### config.mk
export PLATFORM = asap7
export DESIGN_NAME = reg_dump
export DESIGN_NICKNAME = d
export VERILOG_FILES = /design/src/rtl/reg_dump.sv
export SDC_FILE = /design/constraint.sdc
export NUM_CORES = 1
export LEC_CHECK = 0
export BUFFER_PORTS_ARGS = -buffer_cell BUFx2_ASAP7_75t_R
export CAP_MARGIN = 20
export CORE_MARGIN = 2.5
export CORE_UTILIZATION = 52
export CORNER = WC
export DETAILED_ROUTE_END_ITERATION = 16
export PLACE_DENSITY = 0.8
export SLEW_MARGIN = 0
export SYNTH_ARGS = -nofsm -noshare
export SYNTH_HDL_FRONTEND = slang
export SYNTH_SLANG_ARGS = --single-unit
### constraint.sdc
# times in ps, capacitances in fF
create_clock -name clk -period 425 [get_ports clk]
set_clock_uncertainty 20 [all_clocks]
set_input_delay 106.25 -clock clk [delete_from_list [all_inputs] [get_ports clk]]
set_output_delay 106.25 -clock clk [all_outputs]
set_load 1 [all_outputs]
### src/rtl/reg_dump.sv
// rtl/reg_dump.sv - register-file readout engine streaming {address, value} pairs
// Stalls the core, walks a latched address range through the read port and emits one word per handshake.
module reg_dump #(
    parameter int W = 8,
    parameter int D = 4
) (
    input  logic         clk,
    input  logic         reset,
    input  logic         start_i,
    input  logic         abort_i,
    input  logic [D-1:0] lo_addr_i,
    input  logic [D-1:0] hi_addr_i,
    output logic         hold_cpu_o,
    output logic [D-1:0] rf_raddr_o,
    input  logic [W-1:0] rf_rdata_i,
    output logic [W-1:0] out_data_o,
    output logic [D-1:0] out_addr_o,
    output logic         out_valid_o,
    input  logic         out_ready_i,
    output logic         out_last_o,
    output logic         busy_o,
    output logic         done_o
);

    typedef enum logic [1:0] {
        S_IDLE,
        S_SETTLE,
        S_SEND,
        S_DONE
    } state_t;

    state_t         state_q, state_d;
    logic [D-1:0]   idx_q, idx_d;
    logic [D-1:0]   rem_q, rem_d;
    logic [W-1:0]   data_q, data_d;
    logic [D-1:0]   addr_q, addr_d;

    always_ff @(posedge clk) begin
        if (reset) begin
            state_q <= S_IDLE;
            idx_q   <= '0;
            rem_q   <= '0;
            data_q  <= '0;
            addr_q  <= '0;
        end else begin
            state_q <= state_d;
            idx_q   <= idx_d;
            rem_q   <= rem_d;
            data_q  <= data_d;
            addr_q  <= addr_d;
        end
    end

    always_comb begin
        state_d = state_q;
        idx_d   = idx_q;
        rem_d   = rem_q;
        data_d  = data_q;
        addr_d  = addr_q;
        case (state_q)
            S_IDLE: begin
                if (start_i) begin
                    state_d = S_SETTLE;
                    idx_d   = lo_addr_i;
                    // Modular difference: hi below lo wraps through the top of the file.
                    rem_d   = hi_addr_i - lo_addr_i;
                end
            end
            S_SETTLE: begin
                data_d  = rf_rdata_i;
                addr_d  = idx_q;
                state_d = S_SEND;
            end
            S_SEND: begin
                if (out_ready_i) begin
                    if (rem_q == '0) begin
                        state_d = S_DONE;
                    end else begin
                        idx_d   = idx_q + D'(1);
                        rem_d   = rem_q - D'(1);
                        state_d = S_SETTLE;
                    end
                end
            end
            S_DONE: begin
                state_d = S_IDLE;
            end
            default: begin
                state_d = S_IDLE;
            end
        endcase
        // Abort wins over every transition out of a busy state, including a same-cycle handshake.
        if (abort_i && state_q != S_IDLE) begin
            state_d = S_IDLE;
        end
    end

    assign hold_cpu_o  = (state_q != S_IDLE);
    assign busy_o      = (state_q != S_IDLE);
    assign rf_raddr_o  = idx_q;
    assign out_data_o  = data_q;
    assign out_addr_o  = addr_q;
    assign out_valid_o = (state_q == S_SEND);
    assign out_last_o  = (state_q == S_SEND) && (rem_q == '0);
    assign done_o      = (state_q == S_DONE);

endmodule
==> summary.txt <==
Yosys
  – Yosys top cell by area: DFFHQNx1
  – Primary FF master, synth: DFFHQNx1
  – Syn avg cell area: 0.119 um^2
  – Netlist Area Pre-Place: 19.6 um^2
  – Synth Instances: 165
  – Flops & latches, synth: 22
  – Most frequent cell after synthesis: INVx1
  – Net Count, Synth: 187
  – Top cells by area, synth: DFFHQNx1, OA211x2, AO21x1
  – Ys async rst share: 0
  – Post-synth top area share: 0.327
  – Top post-synthesis cells by count: INVx1, DFFHQNx1, BUFx2
  – Post-synthesis sequential area ratio: 0.327
  – Yosys warns: 1
  – Distinct cells, synth: 28

Routing
  – Remaining DRCs: 0
  – Routed WL: 449 um
  – WL M4: 56 um
  – Total number of vias: 1507
  – Wire per inst: 1.83 um
  – M3 wire len: 208 um
  – Drt pass-1 iters: 3
  – Wire length on M2: 168 um
  – Routed vias/inst: 6.13
  – Antenna Nets Post-Route: 0
  – DR iter-0 viols: 46

Layout
  – Design area: 23.6 um^2
  – Layout area overhead: 20.2%
  – Layout cell share with drive strength beyond 1: 0.470
  – Diodes inserted: 0
  – Nets@finish: 225

Global route
  – Vias in the first global route: 1457
  – Total global routing track utilization: 0.0436
  – Overflow after GRT: 0
  – M3 Use GR: 0.0833
  – First-pass GRT wire length: 711 um
  – Busiest grt layer: M2
  – Largest net degree at the start of global routing: 16
  – M4 GRT Util: 0.0257
  – GR Util M2: 0.0918

Place
  – Routability cong.: 0.507
  – Placed Area: 22.7 um^2
  – # port buffers: 41
  – Dpl ws: -3.49 ps
  – DP Wirelength: 370 um

CTS
  – Clock Pin Slew Worst Setup and Hold Paths: 61 ps
  – CTS max path bufs: 2
  – Clock latency on the worst-skew pair: 71 ps
  – Sink Count: 22
  – Clock tree from TritonCTS: built
  – Number of CTS-inserted buffers: 3
  – CTS Root Cell: BUFx2
  – H-tree levels: 1

STA
  – Final period utilization: 1.05
  – Final hold vios: 0
  – Fin Hold WS: 23.8 ps
  – Unrepaired setup endpoints after global routing: true
  – Highest clock rate: 2.25 GHz
  – Max Slew Vio Count: 0
  – Max_slew headroom: 0.596
  – Worst Max-Slew Pin Slew: 129 ps
  – Final worst slack: -20.3 ps
  – Minimum clock period: 445 ps
  – Endpoints failing setup: 5

Critical path
  – WP data arrival: 319 ps
  – Crit path max fanout: 3
  – Worst Setup End Kind: output pin
  – Critical path class: flop to output pin
  – CP required: 299 ps
  – CP Launch Type: flop

Floorplan
  – Die X: 11.1 um
  – Placeable Area: 36.2 um^2
  – # rows: 22
  – Number of I/O pins: 42
  – Chip height: 11.1 um
  – Die ar.: 124 um^2
  – Starting Density: 0.542

Flow run
  – Max cap viols: 0

Status
  – Outcome: finished with violations
  – Failing checks: setup timing

Min path
  – Tightest Hold Check Type: input port to flop

Power and ir drop
  – Maximum VDD drop: 1750 uV
  – Pwr Density: 4870 mW/mm^2
  – Leakage: 277 nW
-- sequential cells by signal, summed over array words and instances, names as in the netlist --
| register | cells |
|---|---|
| state_q | 2 |
| rf_raddr_o | 4 |
| rem_q | 4 |
| out_data_o | 8 |
| out_addr_o | 4 |
-- placed cells by master (no fill, tap or decap) --
| master | count |
|---|---|
| BUFx3 | 3 |
| NAND2x1 | 7 |
| OR5x1 | 1 |
| XOR2x2 | 1 |
| OR3x1 | 15 |
| AND2x2 | 3 |
| OR4x1 | 1 |
| AO221x1 | 1 |
| INVx1 | 27 |
| OA21x2 | 1 |
| OR4x2 | 1 |
| NAND2x2 | 2 |
| AOI21x1 | 7 |
| NAND3x1 | 1 |
| AO21x2 | 1 |
| DFFHQNx1 | 22 |
| XNOR2x2 | 3 |
| AND3x2 | 1 |
| FAx1 | 1 |
| AO21x1 | 18 |
| AOI211x1 | 2 |
| AND4x1 | 2 |
| AOI221x1 | 1 |
| NAND3x2 | 2 |
| OA211x2 | 18 |
| INVx3 | 1 |
| INVx2 | 2 |
| NOR2x1 | 1 |
| BUFx2 | 56 |
-- stage by stage --
| stage | utilization | setup TNS [ps] | power [mW] | cells |
|---|---|---|---|---|
| floorplan | - | 0 | 0.0872 | 165 |
| global placement | 0.627 | 0 | 0.0934 | 236 |
| detailed placement | 0.627 | -3.49 | 0.0941 | 236 |
| CTS | 0.651 | -71.5 | 0.116 | 246 |
| global route | 0.651 | -117 | 0.119 | 246 |
| finish | 0.651 | -76.5 | 0.115 | 246 |
-- routing by layer --
layer,up-vias,share of wire
M7,-,0
M3,89,0.46
M6,0,0
M4,16,0.12
M1,615,-
M2,787,0.37
M5,0,0.036
-- logic make-up after synthesis --
kind of cell	synth area share
compound gates	0.275
xor+xnor	0.0327
fa+ha+maj	0.0104
buf+inv	0.160
flops	0.327
simple gates	0.195
-- worst max-delay path: stages (launching register included) --
cell      delay [ps]
DFFHQNx1          96
BUFx3             38
OR4x2             71
INVx1             16
BUFx3             26
-- final timing paths --
path                                 start    endpoint  slack [ps]  cells after the start
worst max-delay path            state_q[1]  out_last_o         -20                      4
worst min register to register    rem_q[3]    rem_q[3]          70                      1
worst min-delay path               abort_i  state_q[1]          24                      2
worst max register to register  state_q[1]    rem_q[3]          14                      6
-- final cells by class --
class | count | area (um^2)
well taps | 44 | 1.28
clock inverters | 1 | 0.0729
repair buffers | 56 | 4.13
multi-input cells | 91 | 10.2
fillers | 210 | 12.6
inverters | 29 | 1.30
clock buffers | 3 | 0.219
flip-flops and latches | 22 | 6.42
-- power by group --
part	leakage, nW	total (mW)	internal (mW)	switching, mW
logic	214	0.0367	0.0191	0.0174
registers	59.7	0.0567	0.0540	0.00263
clock network	3.89	0.0217	0.00657	0.0151
total	277	0.115	0.0797	0.0351
-- timing repair --
item	CTS	global route
hold buffers	0	0
resized for setup	3	0
pin swaps	2	2
setup buffers	6	0
setup endpoints to repair	5	5
Power figures use the tool's default switching activity.
